<file path="config.mk">
export PLATFORM = ihp-sg13g2
export DESIGN_NAME = serial_digit_adder_flat
export DESIGN_NICKNAME = d
export VERILOG_FILES = /design/src/rtl/serial_digit_adder_if.sv /design/src/rtl/serial_digit_adder.sv /design/src/flat_wrapper.sv
export SDC_FILE = /design/constraint.sdc
export NUM_CORES = 1
export LEC_CHECK = 0
export BUFFER_PORTS_ARGS = -buffer_cell sg13g2_buf_2
export CORE_MARGIN = 17
export CORE_UTILIZATION = 52
export CTS_BUF_LIST = sg13g2_buf_8
export DETAILED_ROUTE_END_ITERATION = 8
export PLACE_DENSITY = 0.79
export REMOVE_ABC_BUFFERS = 1
export SKIP_CTS_REPAIR_TIMING = 1
export SLEW_MARGIN = 40
export SYNTH_ARGS = -nofsm -noshare
export SYNTH_HDL_FRONTEND = slang
export SYNTH_SLANG_ARGS = --single-unit
export TNS_END_PERCENT = 100
</file>
<file path="constraint.sdc">
create_clock -name clk -period 0.8 [get_ports clk]
set_input_delay 0.16 -clock clk [delete_from_list [all_inputs] [get_ports clk]]
set_output_delay 0.16 -clock clk [all_outputs]
set_load 0.1 [all_outputs]
</file>
<file path="src/rtl/serial_digit_adder_if.sv">
// serial_digit_adder_if
//   Operand/result handshake bundle for serial_digit_adder.
//   master: operand source and result consumer (drives in_valid, a, b, c_in,
//           sub, out_ready; observes in_ready, out_valid, s, c_out, ovf, busy).
//   slave : the adder itself.
interface serial_digit_adder_if #(
    parameter int WIDTH = 8
);
    logic             in_valid;
    logic             in_ready;
    logic [WIDTH-1:0] a;
    logic [WIDTH-1:0] b;
    logic             c_in;
    logic             sub;
    logic             out_valid;
    logic             out_ready;
    logic [WIDTH-1:0] s;
    logic             c_out;
    logic             ovf;
    logic             busy;

    modport master (
        output in_valid, a, b, c_in, sub, out_ready,
        input  in_ready, out_valid, s, c_out, ovf, busy
    );

    modport slave (
        input  in_valid, a, b, c_in, sub, out_ready,
        output in_ready, out_valid, s, c_out, ovf, busy
    );
endinterface

</file>
<file path="src/rtl/serial_digit_adder.sv">
// serial_digit_adder
//   Multi-cycle adder/subtractor: resolves a WIDTH-bit a +/- b +/- c_in
//   DIGIT bits per clock through a DIGIT-long full-adder chain, holding the
//   inter-digit carry in a register. Takes K = WIDTH/DIGIT RUN cycles.
// Ports:
//   clk   : clock, rising edge
//   rst_n : synchronous active-low reset
//   bus   : slave side of serial_digit_adder_if (operand handshake, result
//           handshake, s/c_out/ovf result registers, busy)
//
// state  | meaning
// -------+----------------------------------------------------------
// S_IDLE | waiting for operands, in_ready=1
// S_RUN  | one digit resolved per cycle, K cycles
// S_DONE | result presented, out_valid=1 until out_ready
module serial_digit_adder #(
    parameter int WIDTH = 8,
    parameter int DIGIT = 2
) (
    input  logic                clk,
    input  logic                rst_n,
    serial_digit_adder_if.slave bus
);
    localparam int K     = WIDTH / DIGIT;
    localparam int CNT_W = (K > 1) ? $clog2(K) : 1;

    if (WIDTH < 2) begin : g_bad_width
        $error("serial_digit_adder: WIDTH must be at least 2");
    end
    if (DIGIT < 1 || DIGIT > WIDTH || (WIDTH % DIGIT) != 0) begin : g_bad_digit
        $error("serial_digit_adder: DIGIT must divide WIDTH and lie in 1..WIDTH");
    end

    typedef enum logic [1:0] {
        S_IDLE = 2'd0,
        S_RUN  = 2'd1,
        S_DONE = 2'd2
    } state_t;

    state_t             state_q;
    state_t             state_d;
    logic [WIDTH-1:0]   a_q;
    logic [WIDTH-1:0]   b_q;
    logic [WIDTH-1:0]   sum_q;
    logic [WIDTH-1:0]   sum_next;
    logic               carry_q;
    logic [CNT_W-1:0]   cnt_q;
    logic [WIDTH-1:0]   s_q;
    logic               c_out_q;
    logic               ovf_q;
    logic               accept;
    logic               last_digit;
    logic [DIGIT:0]     chain_c;
    logic [DIGIT-1:0]   chain_s;

    assign accept     = (state_q == S_IDLE) && bus.in_valid;
    assign last_digit = (state_q == S_RUN) && (cnt_q == CNT_W'(K - 1));

    always_ff @(posedge clk) begin
        if (!rst_n) begin
            state_q <= S_IDLE;
        end else begin
            state_q <= state_d;
        end
    end

    always_comb begin
        state_d = state_q;
        case (state_q)
            S_IDLE:  if (bus.in_valid)  state_d = S_RUN;
            S_RUN:   if (last_digit)    state_d = S_DONE;
            S_DONE:  if (bus.out_ready) state_d = S_IDLE;
            default: state_d = S_IDLE;
        endcase
    end

    // Ripple chain over the low digit; chain_c[DIGIT-1] is the carry into the
    // digit's top bit, which on the last digit is the carry into the MSB.
    always_comb begin
        chain_c    = '0;
        chain_s    = '0;
        chain_c[0] = carry_q;
        for (int i = 0; i < DIGIT; i++) begin
            chain_s[i]   = a_q[i] ^ b_q[i] ^ chain_c[i];
            chain_c[i+1] = (a_q[i] & b_q[i]) | (chain_c[i] & (a_q[i] ^ b_q[i]));
        end
    end

    // New digit enters at the top so after K shifts the sum is LSB-aligned.
    assign sum_next = (sum_q >> DIGIT) | (WIDTH'(chain_s) << (WIDTH - DIGIT));

    always_ff @(posedge clk) begin
        if (!rst_n) begin
            a_q     <= '0;
            b_q     <= '0;
            sum_q   <= '0;
            carry_q <= 1'b0;
            cnt_q   <= '0;
            s_q     <= '0;
            c_out_q <= 1'b0;
            ovf_q   <= 1'b0;
        end else if (accept) begin
            // Subtract is a + ~b + 1; borrow-in folds into the inverted carry.
            a_q     <= bus.a;
            b_q     <= bus.sub ? ~bus.b : bus.b;
            carry_q <= bus.c_in ^ bus.sub;
            cnt_q   <= '0;
        end else if (state_q == S_RUN) begin
            a_q     <= a_q >> DIGIT;
            b_q     <= b_q >> DIGIT;
            sum_q   <= sum_next;
            carry_q <= chain_c[DIGIT];
            cnt_q   <= cnt_q + CNT_W'(1);
            if (last_digit) begin
                s_q     <= sum_next;
                c_out_q <= chain_c[DIGIT];
                ovf_q   <= chain_c[DIGIT-1] ^ chain_c[DIGIT];
            end
        end
    end

    assign bus.in_ready  = (state_q == S_IDLE);
    assign bus.out_valid = (state_q == S_DONE);
    assign bus.busy      = (state_q != S_IDLE);
    assign bus.s         = s_q;
    assign bus.c_out     = c_out_q;
    assign bus.ovf       = ovf_q;
endmodule

</file>
<file path="src/flat_wrapper.sv">
// flat-port wrapper written by rule: the top's interface ports become plain ports
module serial_digit_adder_flat 
#(
    parameter int WIDTH = 8,
    parameter int DIGIT = 2
)
  (clk, rst_n, bus_in_valid, bus_a, bus_b, bus_c_in, bus_sub, bus_out_ready, bus_in_ready, bus_out_valid, bus_s, bus_c_out, bus_ovf, bus_busy);
  serial_digit_adder_if #(.WIDTH(WIDTH)) bus_i ();
  input  logic clk;
  input  logic rst_n;
  input wire logic [$bits(bus_i.in_valid)-1:0] bus_in_valid;
  input wire logic [$bits(bus_i.a)-1:0] bus_a;
  input wire logic [$bits(bus_i.b)-1:0] bus_b;
  input wire logic [$bits(bus_i.c_in)-1:0] bus_c_in;
  input wire logic [$bits(bus_i.sub)-1:0] bus_sub;
  input wire logic [$bits(bus_i.out_ready)-1:0] bus_out_ready;
  output wire logic [$bits(bus_i.in_ready)-1:0] bus_in_ready;
  output wire logic [$bits(bus_i.out_valid)-1:0] bus_out_valid;
  output wire logic [$bits(bus_i.s)-1:0] bus_s;
  output wire logic [$bits(bus_i.c_out)-1:0] bus_c_out;
  output wire logic [$bits(bus_i.ovf)-1:0] bus_ovf;
  output wire logic [$bits(bus_i.busy)-1:0] bus_busy;
  assign bus_i.in_valid = bus_in_valid;
  assign bus_i.a = bus_a;
  assign bus_i.b = bus_b;
  assign bus_i.c_in = bus_c_in;
  assign bus_i.sub = bus_sub;
  assign bus_i.out_ready = bus_out_ready;
  assign bus_in_ready = bus_i.in_ready;
  assign bus_out_valid = bus_i.out_valid;
  assign bus_s = bus_i.s;
  assign bus_c_out = bus_i.c_out;
  assign bus_ovf = bus_i.ovf;
  assign bus_busy = bus_i.busy;
  serial_digit_adder #(.WIDTH(WIDTH), .DIGIT(DIGIT)) u_core (.clk(clk), .rst_n(rst_n), .bus(bus_i));
endmodule
</file>
==> results of run 1 <==
[worst register-to-register path, stage by stage, from the launching register on]
cell and delay, ps:
dfrbpq_2 190, buf_8 90, buf_1 70, nor2b_1 70
buf_2 110, a22oi_1 70, o21ai_1 100, and2_1 100
[cell usage after synthesis (4+ instances only)]
master	count	area [µm²]
o21ai_1	19	172
xor2_1	9	131
inv_1	8	43.5
a21oi_1	23	209
nand3_1	8	72.6
buf_1	7	50.8
dfrbpq_1	37	1810
nand2_1	34	247
nor2_1	25	181
and2_1	7	63.5
xnor2_1	4	58.1
a22oi_1	15	163
[layout make-up]
cell class / instances / area, µm²
fillers: 268 / 1540
clock inverters: 3 / 16.3
repair buffers: 87 / 1040
flip-flops and latches: 37 / 1820
inverters: 8 / 49.0
tie cells: 37 / 269
clock buffers: 9 / 212
multi-input cells: 162 / 1530
[layer usage]
layer | part of all wire | track usage | vias up
Metal5 | 0 | 0 | -
Metal4 | 0.038 | 0 | 0
Metal3 | 0.39 | 0.0982 | 43
Metal2 | 0.57 | 0.184 | 762
Metal1 | - | - | 982
[sequential cells by signal, indices dropped and copies added (netlist names)]
| name | cells |
|---|---|
| u_core.a_q | 8 |
| u_core.b_q | 8 |
| u_core.bus.c_out | 1 |
| u_core.bus.ovf | 1 |
| u_core.bus.s | 8 |
| u_core.carry_q | 1 |
| u_core.cnt_q | 2 |
| u_core.state_q | 2 |
| u_core.sum_q | 6 |
[power breakdown]
group	switching, µW	internal [µW]	total, µW
registers	38.0	2620	2650
clock network	484	835	1320
logic	271	273	544
total	792	3720	4520
[worst paths after layout]
path	start	end	slack, ps
setup / recovery	u_core.state_q[0]	bus_in_ready	-130
hold / removal	bus_a[7]	u_core.a_q[7]	190
setup reg to reg	u_core.state_q[0]	u_core.b_q[3]	-110
hold reg to reg	u_core.sum_q[3]	u_core.bus.s[1]	290
[stage by stage]
stage                     hold slack [ps]  cell area [µm²]  total power (µW)  setup TNS, ps
after floorplan                       247             3610              2910         -14550
after global placement                284             4410              3100           -790
after detailed placement              286             4410              3110          -1580
after CTS                             189             4640              4440          -2430
after global routing                  184             4940              4680          -4530
final                                 191             4940              4520          -2380
[cells by family (layout without fill, tap and decap cells)]
| logic type | after synthesis | in the layout | share of synthesized area |
|---|---|---|---|
| AO/OA/AOI/OAI | 58 | 58 | 0.160 |
| XOR/XNOR | 13 | 13 | 0.0541 |
| buffers and inverters | 21 | 107 | 0.0515 |
| flip-flops | 37 | 37 | 0.520 |
| multiplexers | 1 | 1 | 0.00520 |
| other | 1 | 37 | 0.00208 |
| AND/OR/NAND/NOR | 90 | 90 | 0.208 |
==> impl_metrics.toml, run 1 <==
[placement]
dp_hpwl_um = 5010
pre_cts_slack_ps = -84.2
gp_congestion = 0.508
placedCellCount = 320
io_buffers = 34

[detailed_routing]
route.antenna.remaining_nets = 0
metal2_length_um = 3800
totalWireLength_um = 6700
drc = 0
wl_per_cell_um = 19.5
first_pass_iters = 4
route.metal4.wl_um = 258
routed-via-count = 1787
wl_metal3_um = 2640
first_iter_violations = 86
vias_per_cell = 5.21

[worst_setup_path]
crit_buf_inv = 4
cp.depth = 5
crit_path_cell_trace = "buf_8, nor2_2, buf_8, buf_8, buf_16"
crit_type = "reg -> out"
cp-end-kind = "output port"
crit_arrival_ps = 770
cp_top_family = "buffers and inverters"
crit_path_max_fanout = 7
rr_worst_depth = 7
cp_slowest_cell = "dfrbpq_2"
slowest_delay_ps = 190
critPathRequiredTime_ps = 640
start_kind = "register"
critPathMostFrequentCell = "buf_8"

[pwr]
power_density_mw_per_mm2 = 915
leakage_uw = 0.137
vdd_ir_drop_max_uv = 7730

[die]
fp.dieW_um = 116
fp.dieH_um = 116
tap_cells = 0
dieArea_mm2 = 0.0134
rows = 21
core_area_mm2 = 0.00648
io_pins = 35
start_util = 0.539

[grt]
grt_first_pass_wirelength_um = 10200
grtUsageTotal = 0.0676
grt_antenna_before_repair = 0
grt_pass1_vias = 1765
grt_max_degree = 9
grt-ovfl-total = 0

[timing]
setup_ws_ps = -127
finalHoldViolations = 0
rsz0062_at_grt = "yes"
finalSetupViolCount = 32
tightest_slew_ps = 217
slew_headroom = 0.914
fin_crit_ps = 927
clock_skew_ps = 4.85
finalMaxSlewViolations = 0
max_freq_ghz = 1.08
finalCritPeriodShare = 1.16
fanout_violations = 0

[synth]
synth_ff_type = "dfrbpq_1"
netlist_area_mm2 = 0.00349
synth_cell_types = 26
synth_seq_cells = 37
yosys_warnings = 1
ys_seq_area_frac = 0.520
synth_cells = 221
post_synth.cell_area_avg_um2 = 15.8

[hold_path]
holdCritPathClass = "in -> reg"
min_path_cells = 3

[cells_and_area]
nNetsFinal = 364
drive_above_1_share = 0.254
post-route-util = 0.762
final_cells = 343
layout_common_cells = "buf_2 (43), tiehi (37), dfrbpq_1 (34), nand2_1 (32), buf_1 (26)"
mostFrequentLayoutCell = "buf_2"
diodes = 0
area.growth.synth_to_final_pct = 41.4

[clocking]
root_buffer = "buf_8"
insertion_delay_ps = 170
cts_sinks = 37
cts_buffer_depth = 2
cts_made_buffers = 9
cts.clk_slew.worst_paths_ps = 30
h-tree-depth = 3
cts_tree = "built"

[status]
violations = "negative setup slack"
status = "finished with violations"

[run]
max_cap_viol_count = 0
No activity file was read; power rests on OpenSTA's default activity.
==> run 2, diff against run 1 <==
Settings changed: CAP_MARGIN from default to 20, PLACE_DENSITY 0.79 to 0.8.
==> run 2 against run 1 <==
The flow still finishes with violations (negative setup slack). Critical path depth unchanged. Clock-buffer cell count unchanged. Register-to-register slack about the same. Global-route usage decreased by 0.18 points. Hold slack got worse by 8.9 ps. Sequential power about the same. Via count decreased by 0.11%. Die area unchanged. Power about the same. Utilization decreased by 0.95 points. Critical path type unchanged. Critical endpoint unchanged. Largest cell class unchanged.
==> impl_metrics.toml, run 2 (synthesis gave the netlist of run 1 again) <==
[status]
status = "finished with violations"
violations = "negative setup slack"

[timing]
max_freq_ghz = 1.06
finalHoldViolations = 0
fin_crit_ps = 947
fin_tns_setup_ps = -2000
slew_headroom = 0.914
tightest_slew_ps = 217
hold_ws_ps = 182
clock_skew_ps = 2.64
finalSetupViolCount = 33
finalCritPeriodShare = 1.18
rsz0062_at_grt = "yes"
finalMaxSlewViolations = 0
setup_ws_ps = -147
fanout_violations = 0

[detailed_routing]
wl_per_cell_um = 19.2
drc = 0
vias_per_cell = 5.23
routed-via-count = 1785
route.antenna.remaining_nets = 0
first_pass_iters = 4
first_iter_violations = 102
totalWireLength_um = 6550

[grt]
grt_antenna_before_repair = 0
grt_first_pass_wirelength_um = 9880
grtUsageTotal = 0.0658
grt_pass1_vias = 1719
grt_max_degree = 9
grt-ovfl-total = 0

[clocking]
cts_buffer_depth = 2
cts_tree = "built"
cts_made_buffers = 9
root_buffer = "buf_8"
cts_sinks = 37
h-tree-depth = 3
insertion_delay_ps = 170
cts.clk_slew.worst_paths_ps = 30

[cells_and_area]
stdcell_area_mm2 = 0.00487
area.growth.synth_to_final_pct = 39.7
nNetsFinal = 362
drive_above_1_share = 0.240
diodes = 0
layout_common_cells = "buf_2 (41), tiehi (37), dfrbpq_1 (35), nand2_1 (34), buf_1 (27)"
mostFrequentLayoutCell = "buf_2"

[die]
fp.dieW_um = 116
io_pins = 35
tap_cells = 0
start_util = 0.539
dieArea_mm2 = 0.0134
fp.dieH_um = 116
rows = 21
core_area_mm2 = 0.00648

[worst_setup_path]
cp-end-kind = "output port"
start_kind = "register"
crit_path_max_fanout = 4
crit_type = "reg -> out"
critPathRequiredTime_ps = 640
crit_arrival_ps = 790

[pwr]
finalPower_uw = 4520
leakage_uw = 0.139
power_density_mw_per_mm2 = 927
vdd_ir_drop_max_uv = 6660

[placement]
placed_area_mm2 = 0.00442
gp_congestion = 0.504
dp_hpwl_um = 4850
io_buffers = 34

[run]
max_cap_viol_count = 0

[hold_path]
holdCritPathClass = "in -> reg"
run 2: cell count changes in the layout (fill, tap and decap cells not counted), sizes merged:
cell,delta
buf,-2
run 2: report_power, final:
part           internal, µW  switching (µW)
clock                   835             494
sequential             2610            37.4
combinational           265             271
run 2: stage by stage:
| stage | std cells | setup slack, ps | util |
|---|---|---|---|
| after global placement | 322 | -81.0 | 0.683 |
| after global routing | 341 | -187 | 0.752 |
| final | 341 | -147 | 0.752 |
| after detailed placement | 322 | -96.4 | 0.683 |
| after CTS | 334 | -226 | 0.718 |
| after floorplan | 244 | -1110 | - |
run 2: worst paths after layout:
path	startpoint	end	slack, ps	cells past startpoint
worst max register to register	u_core.state_q[0]	u_core.b_q[0]	-110	7
worst max-delay path	u_core.state_q[0]	bus_in_ready	-150	5
worst min register to register	u_core.bus.c_out	u_core.bus.c_out	290	2
worst min-delay path	bus_a[7]	u_core.a_q[7]	180	3
run 2: metal layers:
metal	global-route usage	vias to the layer above	share of wire	wire (µm)
Metal1	-	978	-	-
Metal2	0.180	761	0.57	3750
Metal3	0.0945	46	0.40	2600
Metal4	0	0	0.032	207
Metal5	0	-	0	0
run 2: cell type report:
type / count / area, µm²
inverter: 8 / 45.4
sequential: 37 / 1820
timing repair buffer: 85 / 989
fill: 273 / 1600
clock buffer: 9 / 212
clock inverter: 3 / 16.3
multi-input combinational: 162 / 1530
tie: 37 / 269
run 2: critical path, cell delays in order, from the launching register on:
cell and delay, ps:
dfrbpq_2 190, buf_2 90, nor2_2 90, buf_8 100, buf_8 70, buf_16 80
==> run 3, diff against run 2 <==
Settings changed: CORE_UTILIZATION 52 to 51, CTS_BUF_LIST sg13g2_buf_8 to sg13g2_buf_4 sg13g2_buf_8 sg13g2_buf_16, PLACE_DENSITY 0.8 to 0.79.
==> run 3 against run 2 <==
Clock-buffer cell count unchanged. Flip-flop and latch count unchanged. Power fell by 11%. Setup slack lost 51 ps. Register-to-register slack worse by 90 ps. Maximum frequency is 5.1% lower. Final cell count grew 0.88%. Largest power group unchanged. The flow still finishes with violations (negative setup slack).
==> impl_metrics.toml, run 3 (synthesis gave the netlist of run 1 again) <==
[status]
status = "finished with violations"
violations = "negative setup slack"

[timing]
max_freq_ghz = 1.00
finalMaxSlewViolations = 0
tightest_slew_ps = 154
fin_crit_ps = 998
rsz0062_at_grt = "yes"
hold_ws_ps = 120
slew_headroom = 0.939
fanout_violations = 0
finalSetupViolCount = 40
setup_ws_ps = -198
clock_skew_ps = 7.57
finalHoldViolations = 0
finalCritPeriodShare = 1.25

[placement]
dp_hpwl_um = 5330
placedCellCount = 326
pre_cts_slack_ps = -92.3
gp_congestion = 0.508
io_buffers = 34

[worst_setup_path]
cp-end-kind = "register"
crit_buf_inv = 2
crit_type = "reg -> reg"
cp.depth = 6
critPathRequiredTime_ps = 900
crit_arrival_ps = 1100
rr_worst_depth = 6
crit_path_max_fanout = 5
slowest_delay_ps = 200
cp_top_family = "simple AND/OR/NAND/NOR gates"
cp_slowest_cell = "dfrbpq_2"
crit_path_cell_trace = "buf_8, buf_2, nor2_2, or2_1, a22oi_1, a21oi_1"
start_kind = "register"

[clocking]
h-tree-depth = 3
cts_sinks = 37
insertion_delay_ps = 230
cts_made_buffers = 9
cts_tree = "built"
root_buffer = "buf_4"
cts.clk_slew.worst_paths_ps = 50
cts_buffer_depth = 2

[die]
io_pins = 35
tap_cells = 0
fp.dieW_um = 117
fp.dieH_um = 117
core_area_mm2 = 0.00652
dieArea_mm2 = 0.0136
start_util = 0.536
rows = 21

[detailed_routing]
wl_per_cell_um = 20.1
drc = 0
route.antenna.remaining_nets = 0
routed-via-count = 1812
first_iter_violations = 147
first_pass_iters = 4
totalWireLength_um = 6920
vias_per_cell = 5.27

[hold_path]
holdCritPathClass = "in -> reg"
min_path_cells = 3

[run]
max_cap_viol_count = 0

[cells_and_area]
drive_above_1_share = 0.253
nNetsFinal = 365
mostFrequentLayoutCell = "tiehi"
layout_common_cells = "tiehi (37), buf_2 (36), dfrbpq_1 (35), nand2_1 (32), buf_1 (26)"
num-fill-cells = 302
area.growth.synth_to_final_pct = 40.1
diodes = 0
final_cells = 344

[grt]
grtUsageTotal = 0.0704
grt-ovfl-total = 0
grt_pass1_vias = 1815
grt_first_pass_wirelength_um = 10800
grt_max_degree = 9
grt_antenna_before_repair = 0

[pwr]
power_density_mw_per_mm2 = 823
leakage_uw = 0.135
vdd_ir_drop_max_uv = 5900
==> run 3: cell count changes in the layout (fill, tap and decap cells not counted), moves of 2 or more <==
cell	previous run	this run
nand2_2	0	2
nor2_2	8	5
buf_2	41	36
nor2_1	19	22
nand2_1	34	32
buf_4	5	21
buf_8	18	11
==> run 3: worst paths after layout <==
kind | endpoint | slack, ps | startpoint
worst max register to register | u_core.carry_q | -200 | u_core.state_q[0]
worst max-delay path | u_core.carry_q | -200 | u_core.state_q[0]
worst min register to register | u_core.bus.s[6] | 300 | u_core.bus.s[6]
worst min-delay path | u_core.a_q[7] | 120 | bus_a[7]
==> run 3: metal layers <==
metal	wire, µm	vias to the layer above	track usage
Metal1	-	983	-
Metal2	4030	775	0.202
Metal4	297	0	0
Metal5	0	-	0
Metal3	2590	54	0.0943
==> run 3: worst min-delay path, cell delays in order <==
cell     delay [ps]
buf_2            60
a22oi_1          60
nor2_1           40
==> run 3: report_power, final <==
group          total (µW)  internal (µW)  switching (µW)
combinational         533            263             271
clock                 851            423             428
sequential           2640           2610            35.4
==> run 3: metrics by stage <==
step                      TNS, ps  power (µW)  utilization  instance area (µm²)
final                       -3850        4020        0.750                 4890
after global routing        -6120        4170        0.750                 4890
after CTS                   -2790        3960        0.705                 4600
after detailed placement    -1570        3120        0.683                 4450
after global placement       -776        3100        0.683                 4450
after floorplan            -14550        2910            -                 3610
==> run 3: final cells by class <==
class / count / area, µm² / share of cell area
flip-flops and latches: 37 / 1820 / 0.371
multi-input cells: 162 / 1530 / 0.312
repair buffers: 88 / 1090 / 0.222
tie cells: 37 / 269 / 0.0549
clock buffers: 9 / 131 / 0.0267
inverters: 8 / 45.4 / 0.00928
clock inverters: 3 / 16.3 / 0.00334
